## config.mk

```make
export PLATFORM = asap7
export DESIGN_NAME = dmem_arbiter2
export DESIGN_NICKNAME = d
export VERILOG_FILES = /design/src/rtl/soc_bus_pkg.sv /design/src/rtl/id_fifo.sv /design/src/rtl/dmem_arbiter2.sv
export SDC_FILE = /design/constraint.sdc
export NUM_CORES = 1
export LEC_CHECK = 0
export ABC_AREA = 1
export CAP_MARGIN = 20
export CORE_ASPECT_RATIO = 0.5
export CORE_MARGIN = 3
export CORE_UTILIZATION = 40
export CORNER = TC
export CTS_CLUSTER_SIZE = 40
export DETAILED_ROUTE_END_ITERATION = 6
export DONT_BUFFER_PORTS = 1
export GPL_TIMING_DRIVEN = 0
export SKIP_CTS_REPAIR_TIMING = 1
export SLEW_MARGIN = 20
export SYNTH_ARGS = -nofsm -noshare
export SYNTH_HDL_FRONTEND = slang
export SYNTH_SLANG_ARGS = --single-unit
```

## constraint.sdc

```tcl
# times in ps, capacitances in fF
create_clock -name clk -period 320 [get_ports clk]
set_clock_uncertainty 5 [all_clocks]
set_input_delay 64 -clock clk [delete_from_list [all_inputs] [get_ports clk]]
set_output_delay 64 -clock clk [all_outputs]
set_load 2 [all_outputs]
```

## src/rtl/soc_bus_pkg.sv

```systemverilog
// Shared definitions for the SoC memory-side bus blocks: master IDs and default widths.
package soc_bus_pkg;

    typedef enum logic {
        MST_CPU = 1'b0,
        MST_AUX = 1'b1
    } mst_id_t;

    localparam int DATA_W_DEF = 32;
    localparam int ADDR_W_DEF = 32;
    localparam int OUTST_DEF  = 4;

    function automatic mst_id_t other_mst(input mst_id_t id);
        return (id == MST_CPU) ? MST_AUX : MST_CPU;
    endfunction

endpackage

```

## src/rtl/id_fifo.sv

```systemverilog
// Small synchronous FIFO with full/empty/count, used to track owners of in-order responses.
module id_fifo #(
    parameter int W     = 1,
    parameter int DEPTH = 4
) (
    input  logic                     clk,
    input  logic                     rst_n,
    input  logic                     push,
    input  logic [W-1:0]             din,
    input  logic                     pop,
    output logic [W-1:0]             dout,
    output logic                     full,
    output logic                     empty,
    output logic [$clog2(DEPTH):0]   count
);
    localparam int AW = $clog2(DEPTH);

    logic [W-1:0]  mem [DEPTH];
    logic [AW-1:0] wr_ptr;
    logic [AW-1:0] rd_ptr;
    logic          do_push;
    logic          do_pop;

    assign full    = (count == (AW+1)'(DEPTH));
    assign empty   = (count == '0);
    assign do_push = push && !full;
    assign do_pop  = pop && !empty;
    assign dout    = mem[rd_ptr];

    // Depth is a power of two, so the pointers wrap by natural overflow.
    always_ff @(posedge clk or negedge rst_n) begin
        if (!rst_n) begin
            wr_ptr <= '0;
            rd_ptr <= '0;
            count  <= '0;
        end else begin
            if (do_push) wr_ptr <= wr_ptr + AW'(1);
            if (do_pop)  rd_ptr <= rd_ptr + AW'(1);
            case ({do_push, do_pop})
                2'b10:   count <= count + (AW+1)'(1);
                2'b01:   count <= count - (AW+1)'(1);
                default: count <= count;
            endcase
        end
    end

    // NOTE: storage has no reset; entries are only read after being written, and
    // leaving it out lets the array map onto plain flops or LUT RAM.
    always_ff @(posedge clk) begin
        if (do_push) mem[wr_ptr] <= din;
    end

endmodule

```

## src/rtl/dmem_arbiter2.sv

```systemverilog
// Round-robin two-master arbiter for the data-memory/MMIO port, with grant lock under
// back-pressure and an owner FIFO routing in-order responses back to the issuer.
module dmem_arbiter2
    import soc_bus_pkg::*;
#(
    parameter int DATA_W = DATA_W_DEF,
    parameter int ADDR_W = ADDR_W_DEF,
    parameter int OUTST  = OUTST_DEF
) (
    input  logic                clk,
    input  logic                rst_n,
    input  logic                m0_req_valid,
    output logic                m0_req_ready,
    input  logic                m0_req_we,
    input  logic [ADDR_W-1:0]   m0_req_addr,
    input  logic [DATA_W-1:0]   m0_req_wdata,
    input  logic [DATA_W/8-1:0] m0_req_be,
    output logic                m0_rsp_valid,
    output logic [DATA_W-1:0]   m0_rsp_rdata,
    input  logic                m1_req_valid,
    output logic                m1_req_ready,
    input  logic                m1_req_we,
    input  logic [ADDR_W-1:0]   m1_req_addr,
    input  logic [DATA_W-1:0]   m1_req_wdata,
    input  logic [DATA_W/8-1:0] m1_req_be,
    output logic                m1_rsp_valid,
    output logic [DATA_W-1:0]   m1_rsp_rdata,
    output logic                s_req_valid,
    input  logic                s_req_ready,
    output logic                s_req_we,
    output logic [ADDR_W-1:0]   s_req_addr,
    output logic [DATA_W-1:0]   s_req_wdata,
    output logic [DATA_W/8-1:0] s_req_be,
    input  logic                s_rsp_valid,
    input  logic [DATA_W-1:0]   s_rsp_rdata,
    output logic                err_orphan_rsp
);
    localparam int CNT_W = $clog2(OUTST) + 1;

    mst_id_t          prio;
    mst_id_t          lock_id;
    mst_id_t          gnt;
    mst_id_t          head;
    logic             lock;
    logic             gnt_valid;
    logic             accept;
    logic             rsp_pop;
    logic             ord_full;
    logic             ord_empty;
    logic             ord_dout;
    logic [CNT_W-1:0] ord_count;

    // NOTE: every always_comb output gets a default first so no path leaves it
    // unassigned, which would otherwise infer a latch.
    always_comb begin
        gnt = prio;
        if (lock)                              gnt = lock_id;
        else if (m0_req_valid && !m1_req_valid) gnt = MST_CPU;
        else if (m1_req_valid && !m0_req_valid) gnt = MST_AUX;
    end

    always_comb begin
        gnt_valid   = m0_req_valid;
        s_req_we    = m0_req_we;
        s_req_addr  = m0_req_addr;
        s_req_wdata = m0_req_wdata;
        s_req_be    = m0_req_be;
        if (gnt == MST_AUX) begin
            gnt_valid   = m1_req_valid;
            s_req_we    = m1_req_we;
            s_req_addr  = m1_req_addr;
            s_req_wdata = m1_req_wdata;
            s_req_be    = m1_req_be;
        end
    end

    // A full order FIFO stalls the request exactly like downstream back-pressure.
    assign s_req_valid  = gnt_valid && !ord_full;
    assign accept       = s_req_valid && s_req_ready;
    assign m0_req_ready = (gnt == MST_CPU) && s_req_ready && !ord_full;
    assign m1_req_ready = (gnt == MST_AUX) && s_req_ready && !ord_full;

    // NOTE: state registers use non-blocking assignments so every flop samples the
    // pre-edge values regardless of statement order.
    always_ff @(posedge clk or negedge rst_n) begin
        if (!rst_n) begin
            prio           <= MST_CPU;
            lock           <= 1'b0;
            lock_id        <= MST_CPU;
            err_orphan_rsp <= 1'b0;
        end else begin
            if (accept) begin
                prio <= other_mst(gnt);
                lock <= 1'b0;
            end else if (gnt_valid) begin
                lock    <= 1'b1;
                lock_id <= gnt;
            end
            if (s_rsp_valid && ord_empty) err_orphan_rsp <= 1'b1;
        end
    end

    id_fifo #(
        .W     (1),
        .DEPTH (OUTST)
    ) u_order (
        .clk   (clk),
        .rst_n (rst_n),
        .push  (accept),
        .din   (gnt),
        .pop   (s_rsp_valid),
        .dout  (ord_dout),
        .full  (ord_full),
        .empty (ord_empty),
        .count (ord_count)
    );

    assign head    = mst_id_t'(ord_dout);
    assign rsp_pop = s_rsp_valid && !ord_empty;

    assign m0_rsp_valid = rsp_pop && (head == MST_CPU);
    assign m1_rsp_valid = rsp_pop && (head == MST_AUX);
    assign m0_rsp_rdata = m0_rsp_valid ? s_rsp_rdata : '0;
    assign m1_rsp_rdata = m1_rsp_valid ? s_rsp_rdata : '0;

    a_count_bound: assert property (@(posedge clk) disable iff (!rst_n)
        ord_count <= CNT_W'(OUTST));

endmodule

```

==> results.md, run 1 <==
| Stage | Result | This run |
| --- | --- | --- |
| status | Run status | complete, but fails checks |
| status | Violations in the final reports | setup timing |
| clock network | Root buf cell | BUFx4_ASAP7_75t_R |
| logic synthesis | Proportion of netlist area held by the largest area contributor | 0.358 |
| power and ir drop | P_leak | 49.6 nW |
| sta | Unrepaired setup endpoints after global routing | yes |
| detailed routing | Routed wire length | 2.05 mm |
| detailed routing | WL M4 | 495 um |
| die | Vertical die dimension | 12.4 um |
| die | Row Count | 22 |
| detailed routing | Drt via density | 7.95 |
| detailed routing | M3 wire length | 655 um |
| logic synthesis | Number of distinct library cell variants in the gate-level netlist after synthesis | 25 |
| clock network | Buffer levels on the longest clock path | 2 |
| cells and area | Count of fill cells added during filler insertion | 382 |
| power and ir drop | Total power of the final layout | 1.40 mW |
| worst setup path | Slowest Stage Delay on Critical Path | 74 ps |
| detailed routing | Post-DRT Antenna Nets | 0 |
| global route | Total GRT Usage | 0.0895 |
| sta | Final setup violating endpoints | 137 |
| worst setup path | Critical path launch point type | flip-flop |
| die | Die Footprint | 234 sq um |
| logic synthesis | Gate Count Post-Synth | 323 |
| cells and area | Number of nets in the finished design | 549 |
| sta | Ratio of final minimum period to clock period | 1.14 |
| cells and area | Area growth from synthesis to final layout | 43.9% |
| detailed routing | WL per Instance | 4.93 um |
| clock network | Clock H-tree levels | 1 |
| detailed routing | Wire length the detailed router placed on M2 | 447 um |
| die | Core region area | 76.0 sq um |
| sta | Count of final hold-check violations | 0 |
| placed design | RD Place Congestion | 0.580 |
| logic synthesis | Register area share after synthesis | 0.162 |
| sta | Max-slew headroom | 0.773 |
| logic synthesis | Ranking of synthesized cells by instance count | AND2x2_ASAP7_75t_R, AO21x1_ASAP7_75t_R, BUFx2_ASAP7_75t_R |
| detailed routing | DRT Pass-1 Iters | 2 |
| logic synthesis | Per-instance average area after synthesis | 0.102 sq um |
| die | Die Span X | 18.8 um |
| sta | Maximum achievable frequency | 2.74 GHz |
| logic synthesis | Post-synthesis register bit count | 15 |
| logic synthesis | Yosys warning total | 1 |
| clock network | Clock Sink Count | 15 |
| detailed routing | Drt first-iter violations | 60 |
| sta | Worst-case setup margin in the final layout | -45.4 ps |
| min path | Worst min path class | input pin to async pin |
| power and ir drop | Pwr/cell area | 29,500 nW/um^2 |
| global route | Number of global-route vias before repair | 3,039 |
| die | Number of top-level design ports | 315 |
| die | Starting Density | 0.433 |
| worst setup path | Worst Setup Path Type | flip-flop to output port |
| worst setup path | Total buffers and inverters traversed by the critical path | 3 |
| worst setup path | Worst EP arrival | 296 ps |
| sta | Count of pins over their slew limit | 0 |
| logic synthesis | Post-synth top flop | DFFASRHQNx1_ASAP7_75t_R |
| global route | Pin count of the biggest net entering global routing | 12 |
| cells and area | Layout cell share with drive strength beyond 1 | 0.723 |
| placed design | Worst slack at placement | -16.5 ps |
| clock network | Clk Latency, worst-skew pair | 51 ps |
| worst setup path | Crit-path leading delay family | simple AND/OR/NAND/NOR gates |
| global route | Total global routing overflow | 0 |
| worst setup path | Required @ worst endpoint | 251 ps |
| run | Max cap viols | 0 |
| detailed routing | Remaining design rule violation count | 0 |
| placed design | Estimated wirelength of the detail-placed design | 1.74 mm |
| global route | First-pass GRT wire length | 2.43 mm |
| logic synthesis | Leading cell types by total area after synthesis | AND2x2_ASAP7_75t_R, AO21x1_ASAP7_75t_R, DFFASRHQNx1_ASAP7_75t_R, BUFx2_ASAP7_75t_R, DFFHQNx1_ASAP7_75t_R |
| clock network | Total clock buffers created by CTS | 3 |
| clock network | Clk slew on worst S/H paths | 20 ps |
| logic synthesis | Post-synthesis instance area | 33.0 sq um |
| placed design | Port Buffer Count | 0 |
| logic synthesis | Largest area contributor in the netlist | AND2x2_ASAP7_75t_R |
| worst setup path | Worst-path fanout max | 8 |
| detailed routing | Total via count in the routed design | 3,306 |
| clock network | CTS tree | done |
| cells and area | Ant. Diodes | 0 |
| logic synthesis | Async S/R FF share, synth | 0.733 |
| worst setup path | CP max-delay cell | DFFASRHQNx1_ASAP7_75t_R |
| sta | Minimum clock period after layout | 365 ps |
| power and ir drop | Max rail drop VDD | 9.31 mV |
| logic synthesis | Most instantiated library cell after synthesis | AND2x2_ASAP7_75t_R |
| sta | Transition time at the pin with the least slew margin | 72.7 ps |
| worst setup path | Cells along the critical path | AND2x4 -> AO21x1 -> BUFx6f -> INVx4 -> AND3x4 -> BUFx6f -> AND2x4 |
| worst setup path | Kind of capture point of the worst setup path | output port |
## per-stage QoR
stage | hold slack (ps) | instances | area (sq um) | utilization | setup TNS [ps]
after detailed placement | 38.3 | 377 | 34.7 | 0.457 | -687
after floorplan | 37.8 | 333 | 33.5 | - | 0
after CTS | -18.4 | 381 | 35.1 | 0.462 | -8284
after global routing | 6.29 | 416 | 47.4 | 0.624 | -6218
after global placement | 38.3 | 377 | 34.7 | 0.457 | -495
final | 6.15 | 416 | 47.4 | 0.624 | -5056
## power by group
part	switching, mW	internal (mW)	leakage, nW	total (mW)
sequential	0.0290	0.0995	2.89	0.129
combinational	0.575	0.657	46.3	1.23
clock	0.0182	0.0200	0.426	0.0382
## cell type report
type	count	area (sq um)	area share
flip-flops and latches	15	5.34	0.113
clock buffers	4	0.379	0.00800
multi-input cells	269	31.0	0.653
well taps	44	1.28	0.0271
tie cells	11	0.481	0.0101
repair buffers	35	4.48	0.0944
inverters	16	0.846	0.0178
plain buffers	22	3.66	0.0772
## registers in the layout, indices dropped and copies added (netlist names)
name / count
prio: 1
lock_id: 1
err_orphan_rsp: 1
u_order.mem: 4
u_order.count: 3
u_order.wr_ptr: 2
lock: 1
u_order.rd_ptr: 2
## logic make-up (layout without fill, tap and decap cells)
| logic type | count (synthesis) | after routing | share of synthesized area |
|---|---|---|---|
| compound gates | 96 | 96 | 0.274 |
| flops | 15 | 15 | 0.162 |
| buf+inv | 38 | 77 | 0.0752 |
| xor+xnor | 6 | 6 | 0.0301 |
| simple gates | 167 | 167 | 0.458 |
| other cells | 1 | 11 | 0.00133 |
## path summary, 6_finish.rpt
kind	start	to	slack, ps	cells past startpoint
worst min-delay path	rst_n	u_order.count[0]	6	1
worst max-delay path	u_order.count[0]	m0_rsp_rdata[24]	-45	7
min in group clk	s_rsp_valid	err_orphan_rsp	12	1
worst min register to register	u_order.mem[3]	u_order.mem[3]	47	1
worst max register to register	u_order.count[0]	u_order.count[2]	9	10
max in group asynchronous	rst_n	u_order.wr_ptr[1]	287	1
## metal layers
layer / vias to the layer above / share of wire / global-route usage
M1: 1119 / - / -
M2: 1531 / 0.22 / 0.0994
M3: 454 / 0.32 / 0.128
M4: 200 / 0.24 / 0.123
M5: 2 / 0.22 / 0.114
M6: 0 / 0 / 0
M7: - / 0 / 0
## cells in the final DEF (no fill, tap or decap), drive strengths merged, types with 6 or more instances in the layout
master	synthesis	final
AND2	135	135
AO21	77	77
BUF	22	61
INV	16	16
NOR2	13	13
DFFASRHQN	11	11
TIEHI	1	11
NAND2	11	11
OAI21	10	10
AOI21	6	6
XOR2	6	6
## worst reg2reg max path, stage by stage, from the launching register on
cell                     delay [ps]
DFFASRHQNx1_ASAP7_75t_R          72
AND2x4_ASAP7_75t_R               25
BUFx3_ASAP7_75t_R                22
INVx2_ASAP7_75t_R                12
OAI21x1_ASAP7_75t_R              35
INVx2_ASAP7_75t_R                24
OAI21x1_ASAP7_75t_R              28
NAND2x1_ASAP7_75t_R              26
NOR2x1_ASAP7_75t_R               17
OAI21x1_ASAP7_75t_R              12
NAND2x1_ASAP7_75t_R              17
(Power assumes the default switching activity.)
==> run 2: changes to the inputs <==
--- a/config.mk
+++ b/config.mk
@@ -19,4 +19,6 @@
 export SLEW_MARGIN = 20
 export SYNTH_ARGS = -nofsm -noshare
 export SYNTH_HDL_FRONTEND = slang
+export SYNTH_HIERARCHICAL = 1
+export SYNTH_MINIMUM_KEEP_SIZE = 0
 export SYNTH_SLANG_ARGS = --single-unit
==> results.md, run 2 <==
| Stage | Result | This run | Delta |
| --- | --- | --- | --- |
| status | Run status | complete, but fails checks |  |
| sta | Count of pins over their slew limit | 0 | unchanged |
| sta | Ratio of final minimum period to clock period | 1.15 | +0.0116 |
| worst setup path | Required @ worst endpoint | 251 ps | about the same |
| cells and area | Largest registers | u_order/mem: 4 flops, u_order/count: 3 flops |  |
| detailed routing | Remaining design rule violation count | 0 | unchanged |
| global route | Total GRT Usage | 0.0865 | -0.00300 |
| sta | Minimum clock period after layout | 369 ps | +3.72 ps |
| detailed routing | Total via count in the routed design | 3,669 | +11% |
| power and ir drop | Max rail drop VDD | 11.6 mV | +24% |
| cells and area | Most common cell after layout, fill and taps aside | AND2x4_ASAP7_75t_R |  |
| worst setup path | Worst Setup Path Type | flip-flop to output port |  |
| clock network | CTS tree | done |  |
| worst setup path | Most frequent CP cell | INVx2_ASAP7_75t_R |  |
| worst setup path | Worst EP arrival | 300 ps | +4 ps |
| sta | Unrepaired setup endpoints after global routing | yes |  |
| die | Die Span X | 18.9 um | +0.16% |
| cells and area | Largest reg by FF count | u_order/mem |  |
| worst setup path | Kind of capture point of the worst setup path | output port |  |
| power and ir drop | P_leak | 54.2 nW | +9.4% |
| cells and area | Count of fill cells added during filler insertion | 347 | -9.2% |
| global route | Number of global-route vias before repair | 2,962 | -2.5% |
| detailed routing | Drt first-iter violations | 66 | +10% |
| logic synthesis | Per-instance average area after synthesis | 0.100 sq um | -1.6% |
| detailed routing | WL per Instance | 4.83 um | -2.0% |
| min path | Worst min path class | input pin to async pin |  |
| logic synthesis | Gate Count Post-Synth | 330 | +2.2% |
| status | Violations in the final reports | setup timing |  |
| global route | First-pass GRT wire length | 2.38 mm | -2.0% |
| die | Number of top-level design ports | 315 | unchanged |
| detailed routing | Routed wire length | 2.12 mm | +3.7% |
| die | Starting Density | 0.436 | +0.00210 |
| sta | Count of final hold-check violations | 0 | unchanged |
| sta | Maximum achievable frequency | 2.71 GHz | -1.0% |
| cells and area | Area growth from synthesis to final layout | 53.3% |  |
| worst setup path | Critical path launch point | u_order/rd_ptr[1] |  |
| worst setup path | Slowest Stage Delay on Critical Path | 69 ps | -5 ps |
| detailed routing | DRT Pass-1 Iters | 2 | unchanged |
| clock network | Total clock buffers created by CTS | 3 | unchanged |
| logic synthesis | Post-synthesis instance area | 33.1 sq um | +0.49% |
| detailed routing | Post-DRT Antenna Nets | 0 | unchanged |
| sta | Final setup violating endpoints | 146 | +6.6% |
| cells and area | Layout cell share with drive strength beyond 1 | 0.730 | +0.00668 |
| sta | Transition time at the pin with the least slew margin | 77.4 ps | +4.69 ps |
| worst setup path | Worst-path fanout max | 5 | -3 |
| cells and area | Flip-flop count of the largest register after layout | 4 | unchanged |
| placed design | RD Place Congestion | 0.543 | -6.5% |
| sta | Max-slew headroom | 0.758 | -0.0146 |
| logic synthesis | Yosys warning total | 33 | +32 |
| cells and area | Number of nets in the finished design | 573 | +4.4% |
| worst setup path | Source of the worst register-to-register timing path | u_order/count[1] |  |
| placed design | Worst slack at placement | -24.3 ps | -7.87 ps |
| worst setup path | Critical path launch point type | flip-flop |  |
| clock network | Clk slew on worst S/H paths | 20 ps | about the same |
| placed design | Estimated wirelength of the detail-placed design | 1.72 mm | -1.1% |
| sta | Worst-case setup margin in the final layout | -49.1 ps | -3.72 ps |
| clock network | Buffer levels on the longest clock path | 2 | unchanged |
| clock network | Root buf cell | BUFx4_ASAP7_75t_R |  |
| clock network | Clk Latency, worst-skew pair | 51 ps | about the same |
| die | Die Footprint | 235 sq um | +0.29% |
| cells and area | Ant. Diodes | 0 | unchanged |
| power and ir drop | Pwr/cell area | 30,200 nW/um^2 | +2.2% |
| clock network | Clock Sink Count | 15 | unchanged |
| worst setup path | Cells along the critical path | INVx2 -> NOR2x1 -> AO21x1 -> AO21x2 -> INVx2 -> AND3x4 -> BUFx3 -> AND2x2 |  |
| global route | Pin count of the biggest net entering global routing | 12 | unchanged |
| power and ir drop | Total power of the final layout | 1.53 mW | +9.4% |
| global route | Total global routing overflow | 0 | unchanged |
| cells and area | Share of the core filled with cells in the final layout | 0.668 | +0.0439 |
| die | Row Count | 22 | unchanged |
| detailed routing | Drt via density | 8.34 | +4.9% |
| placed design | Port Buffer Count | 0 | unchanged |
| clock network | Clock H-tree levels | 1 | unchanged |
| cells and area | Commonest cells after routing, fill and taps aside | AND2x4_ASAP7_75t_R, AO21x2_ASAP7_75t_R, BUFx3_ASAP7_75t_R, AND2x2_ASAP7_75t_R, BUFx6f_ASAP7_75t_R |  |
| worst setup path | CP max-delay cell | DFFASRHQNx1_ASAP7_75t_R |  |
| run | Max cap viols | 0 | unchanged |
| die | Vertical die dimension | 12.4 um | +0.12% |
| die | Core region area | 76.0 sq um | unchanged |
run 2: cell count changes in the layout (fill, tap and decap cells not counted), sizes merged, moves of 2 or more:
cell and change:
INV +4, AO21 -2, BUF +13, AOI21 +3, OR4 +2, OAI21 +2, OA21 +2
run 2: worst max-delay path, delay by kind of cell (launching register included):
family                 cells  cell delay, ps
AO/OA/AOI/OAI              2              51
AND/OR/NAND/NOR            3              72
flip-flops                 1              69
buffers and inverters      3              55
run 2: layer usage:
| metal | track usage | vias up | part of all wire | wire length (um) |
|---|---|---|---|---|
| M1 | - | 1180 | - | - |
| M2 | 0.103 | 1776 | 0.23 | 481 |
| M3 | 0.145 | 469 | 0.36 | 773 |
| M4 | 0.0899 | 240 | 0.19 | 410 |
| M5 | 0.104 | 4 | 0.22 | 459 |
| M6 | 0 | 0 | 0 | 0 |
| M7 | 0 | - | 0 | 0 |
run 2: per-stage QoR:
| step | TNS (ps) | instances | hold WS (ps) | cell area (sq um) |
|---|---|---|---|---|
| 6_report | -4906 | 440 | 5.32 | 50.8 |
| 5_1_grt | -6042 | 440 | 5.93 | 50.8 |
| 4_1_cts | -7661 | 387 | -18.9 | 35.3 |
| 3_5_place_dp | -981 | 383 | 38.3 | 34.8 |
| 3_3_place_gp | -660 | 383 | 38.3 | 34.8 |
| 2_1_floorplan | 0 | 339 | 37.8 | 33.5 |
run 2: cell type report:
type,count,area (sq um),share of cell area
inverters,20,1.01,0.0198
flip-flops and latches,15,5.34,0.105
plain buffers,20,3.06,0.0603
well taps,44,1.28,0.0253
tie cells,11,0.481,0.00948
multi-input cells,276,33.0,0.649
clock buffers,4,0.510,0.0101
repair buffers,50,6.12,0.121
run 2: path summary, 6_finish.rpt:
path / endpoint / slack [ps] / depth (start not counted)
max: m0_rsp_rdata[11] / -49 / 8
min: u_order/rd_ptr[0] / 5 / 1
max reg2reg: u_order/mem[2] / -15 / 11
min reg2reg: u_order/mem[0] / 49 / 1
max in group asynchronous: u_order/count[2] / 287 / 1
min in group clk: err_orphan_rsp / 12 / 1
run 2: where the power goes:
group          internal (mW)  total [mW]  switching, mW
clock                 0.0300      0.0485         0.0185
sequential            0.0997       0.130         0.0302
combinational          0.733        1.35          0.620
total                  0.862        1.53          0.668
==> run 3: changes to the inputs <==
==> constraint.sdc (replaced) <==
# times in ps, capacitances in fF
create_clock -name clk -period 330 [get_ports clk]
set_clock_uncertainty 5 [all_clocks]
set_input_delay 66 -clock clk [delete_from_list [all_inputs] [get_ports clk]]
set_output_delay 66 -clock clk [all_outputs]
set_load 2 [all_outputs]
==> results.md, run 3 (same netlist as run 2, synthesis figures left out) <==
| Stage | Result | This run | Delta |
| --- | --- | --- | --- |
| sta | Setup TNS after final layout | -3579 ps | +1327 ps |
| cells and area | Largest registers | u_order/mem: 4 flops, u_order/count: 3 flops |  |
| cells and area | Most common cell after layout, fill and taps aside | AND2x2_ASAP7_75t_R |  |
| detailed routing | Post-DRT Antenna Nets | 0 | unchanged |
| sta | Count of final hold-check violations | 0 | unchanged |
| worst setup path | Critical path launch point type | flip-flop |  |
| clock network | CTS tree | done |  |
| clock network | Clock Sink Count | 15 | unchanged |
| placed design | Port Buffer Count | 0 | unchanged |
| die | Vertical die dimension | 12.4 um | unchanged |
| power and ir drop | Power Internal | 0.676 mW | -22% |
| global route | Total global routing overflow | 0 | unchanged |
| cells and area | Commonest cells after routing, fill and taps aside | AND2x2_ASAP7_75t_R, AO21x2_ASAP7_75t_R, AND2x4_ASAP7_75t_R, BUFx3_ASAP7_75t_R, AO21x1_ASAP7_75t_R |  |
| sta | Tightest hold margin | 9.07 ps | +3.74 ps |
| worst setup path | Total buffers and inverters traversed by the critical path | 2 | -1 |
| sta | Transition time at the pin with the least slew margin | 75.1 ps | -2.35 ps |
| worst setup path | Required @ worst endpoint | 259 ps | +8 ps |
| detailed routing | Total via count in the routed design | 3,363 | -8.3% |
| clock network | Clock H-tree levels | 1 | unchanged |
| global route | Number of global-route vias before repair | 3,073 | +3.7% |
| cells and area | Area growth from synthesis to final layout | 31.4% |  |
| worst setup path | CP max-delay cell | DFFASRHQNx1_ASAP7_75t_R |  |
| worst setup path | Worst-path fanout max | 10 | +5 |
| sta | Count of pins over their slew limit | 0 | unchanged |
| worst setup path | Worst Setup Path Type | flip-flop to output port |  |
| power and ir drop | Combinational share of power | 0.870 | -0.013 |
| clock network | Root buf cell | BUFx4_ASAP7_75t_R |  |
| status | Violations in the final reports | setup timing |  |
| power and ir drop | Sequential share of power | 0.101 | +0.016 |
| cells and area | Flip-flop count of the largest register after layout | 4 | unchanged |
| power and ir drop | Switching fraction of total power | 0.461 | +0.0247 |
| placed design | Worst slack at placement | -15.1 ps | +9.29 ps |
| cells and area | Largest reg by FF count | u_order/mem |  |
| cells and area | Ant. Diodes | 0 | unchanged |
| sta | Maximum achievable frequency | 2.72 GHz |  |
| sta | Unrepaired setup endpoints after global routing | yes |  |
| placed design | Estimated wirelength of the detail-placed design | 1.74 mm | +0.73% |
| worst setup path | Kind of capture point of the worst setup path | output port |  |
| sta | Ratio of final minimum period to clock period | 1.11 |  |
| sta | Final setup violating endpoints | 135 | -7.5% |
| detailed routing | Remaining design rule violation count | 0 | unchanged |
| power and ir drop | P_leak | 42.1 nW | -22% |
| cells and area | Number of nets in the finished design | 551 | -3.8% |
| worst setup path | Crit-path leading delay family | simple AND/OR/NAND/NOR gates |  |
| die | Row Count | 22 | unchanged |
| clock network | Clk slew on worst S/H paths | 19 ps | about the same |
| detailed routing | Drt first-iter violations | 90 | +36% |
| cells and area | Count of fill cells added during filler insertion | 387 | +12% |
| status | Run status | complete, but fails checks |  |
| die | Core region area | 76.0 sq um | unchanged |
| clock network | Total clock buffers created by CTS | 3 | unchanged |
| die | Die Footprint | 235 sq um | unchanged |
| worst setup path | Most frequent CP cell | AO21x1_ASAP7_75t_R |  |
| power and ir drop | Switching pwr | 0.579 mW | -13% |
| global route | Pin count of the biggest net entering global routing | 12 | unchanged |
| global route | Total GRT Usage | 0.0884 | +0.00190 |
| worst setup path | Cells along the critical path | INVx2 -> AO21x1 -> AOI21x1 -> AO21x1 -> AND3x2 -> BUFx3 -> AND2x2 |  |
| worst setup path | Slowest Stage Delay on Critical Path | 66 ps | -2 ps |
| cells and area | Layout cell share with drive strength beyond 1 | 0.711 | -0.0186 |
| detailed routing | DRT Pass-1 Iters | 3 | +1 |
| placed design | RD Place Congestion | 0.560 | +3.2% |
| detailed routing | Drt via density | 8.05 | -3.5% |
| die | Number of top-level design ports | 315 | unchanged |
| min path | Worst min path class | input pin to async pin |  |
| clock network | Clk Latency, worst-skew pair | 50 ps | about the same |
| die | Die Span X | 18.9 um | unchanged |
| sta | Max-slew headroom | 0.765 | +0.00733 |
| detailed routing | WL per Instance | 4.71 um | -2.4% |
| global route | First-pass GRT wire length | 2.42 mm | +1.6% |
| detailed routing | Routed wire length | 1.97 mm | -7.3% |
| worst setup path | Worst EP arrival | 297 ps | -4 ps |
| run | Max cap viols | 0 | unchanged |
| die | Starting Density | 0.436 | unchanged |
| power and ir drop | Max rail drop VDD | 9.83 mV | -15% |
| sta | Minimum clock period after layout | 367 ps |  |
| clock network | Buffer levels on the longest clock path | 2 | unchanged |
| power and ir drop | Pwr/cell area | 28,800 nW/um^2 | -4.4% |
| power and ir drop | Part of the power in the clock network | 0.029 | -0.003 |
| sta | Worst-case setup margin in the final layout | -37.5 ps | +11.6 ps |
==> run 3: worst paths after layout <==
kind	depth (start not counted)	slack, ps	endpoint	from
max in group asynchronous	1	294	lock_id	rst_n
worst max register to register	11	2	u_order/mem[2]	u_order/count[0]
min in group clk	2	15	prio	m0_req_valid
worst max-delay path	7	-37	m1_rsp_rdata[7]	u_order/rd_ptr[1]
worst min-delay path	1	9	u_order/count[0]	rst_n
worst min register to register	1	49	u_order/mem[0]	u_order/mem[0]
==> run 3: per-layer routing <==
metal	up-vias	track usage	wire (um)
M2	1579	0.117	465
M4	238	0.0816	347
M3	413	0.142	703
M7	-	0	0
M5	0	0.112	453
M1	1133	-	-
M6	0	0	0
==> run 3: cell type report <==
cell class              instances  area (sq um)  share of cell area
plain buffers                  20          3.11              0.0714
repair buffers                 30          3.37              0.0774
tie cells                      11         0.481              0.0111
clock buffers                   4         0.379             0.00871
flip-flops and latches         15          5.34               0.123
inverters                      20         0.991              0.0228
well taps                      44          1.28              0.0295
multi-input cells             274          28.6               0.657
==> run 3: metrics by stage <==
| stage | instances | instance area (sq um) | power (mW) | util |
|---|---|---|---|---|
| detailed placement | 383 | 34.8 | 0.930 | 0.458 |
| floorplan | 339 | 33.5 | 0.825 | - |
| CTS | 387 | 35.2 | 0.967 | 0.463 |
| finish | 418 | 43.5 | 1.25 | 0.572 |
| global placement | 383 | 34.8 | 0.922 | 0.458 |
| global route | 418 | 43.5 | 1.31 | 0.572 |
==> run 3: power groups by stage <==
stage	Combinational [mW]	Sequential [mW]	Clock, mW
after floorplan	0.697	0.128	0
after CTS	0.799	0.130	0.0375
after global routing	1.14	0.128	0.0395
after global placement	0.791	0.131	0
after detailed placement	0.799	0.132	0
final	1.09	0.126	0.0368
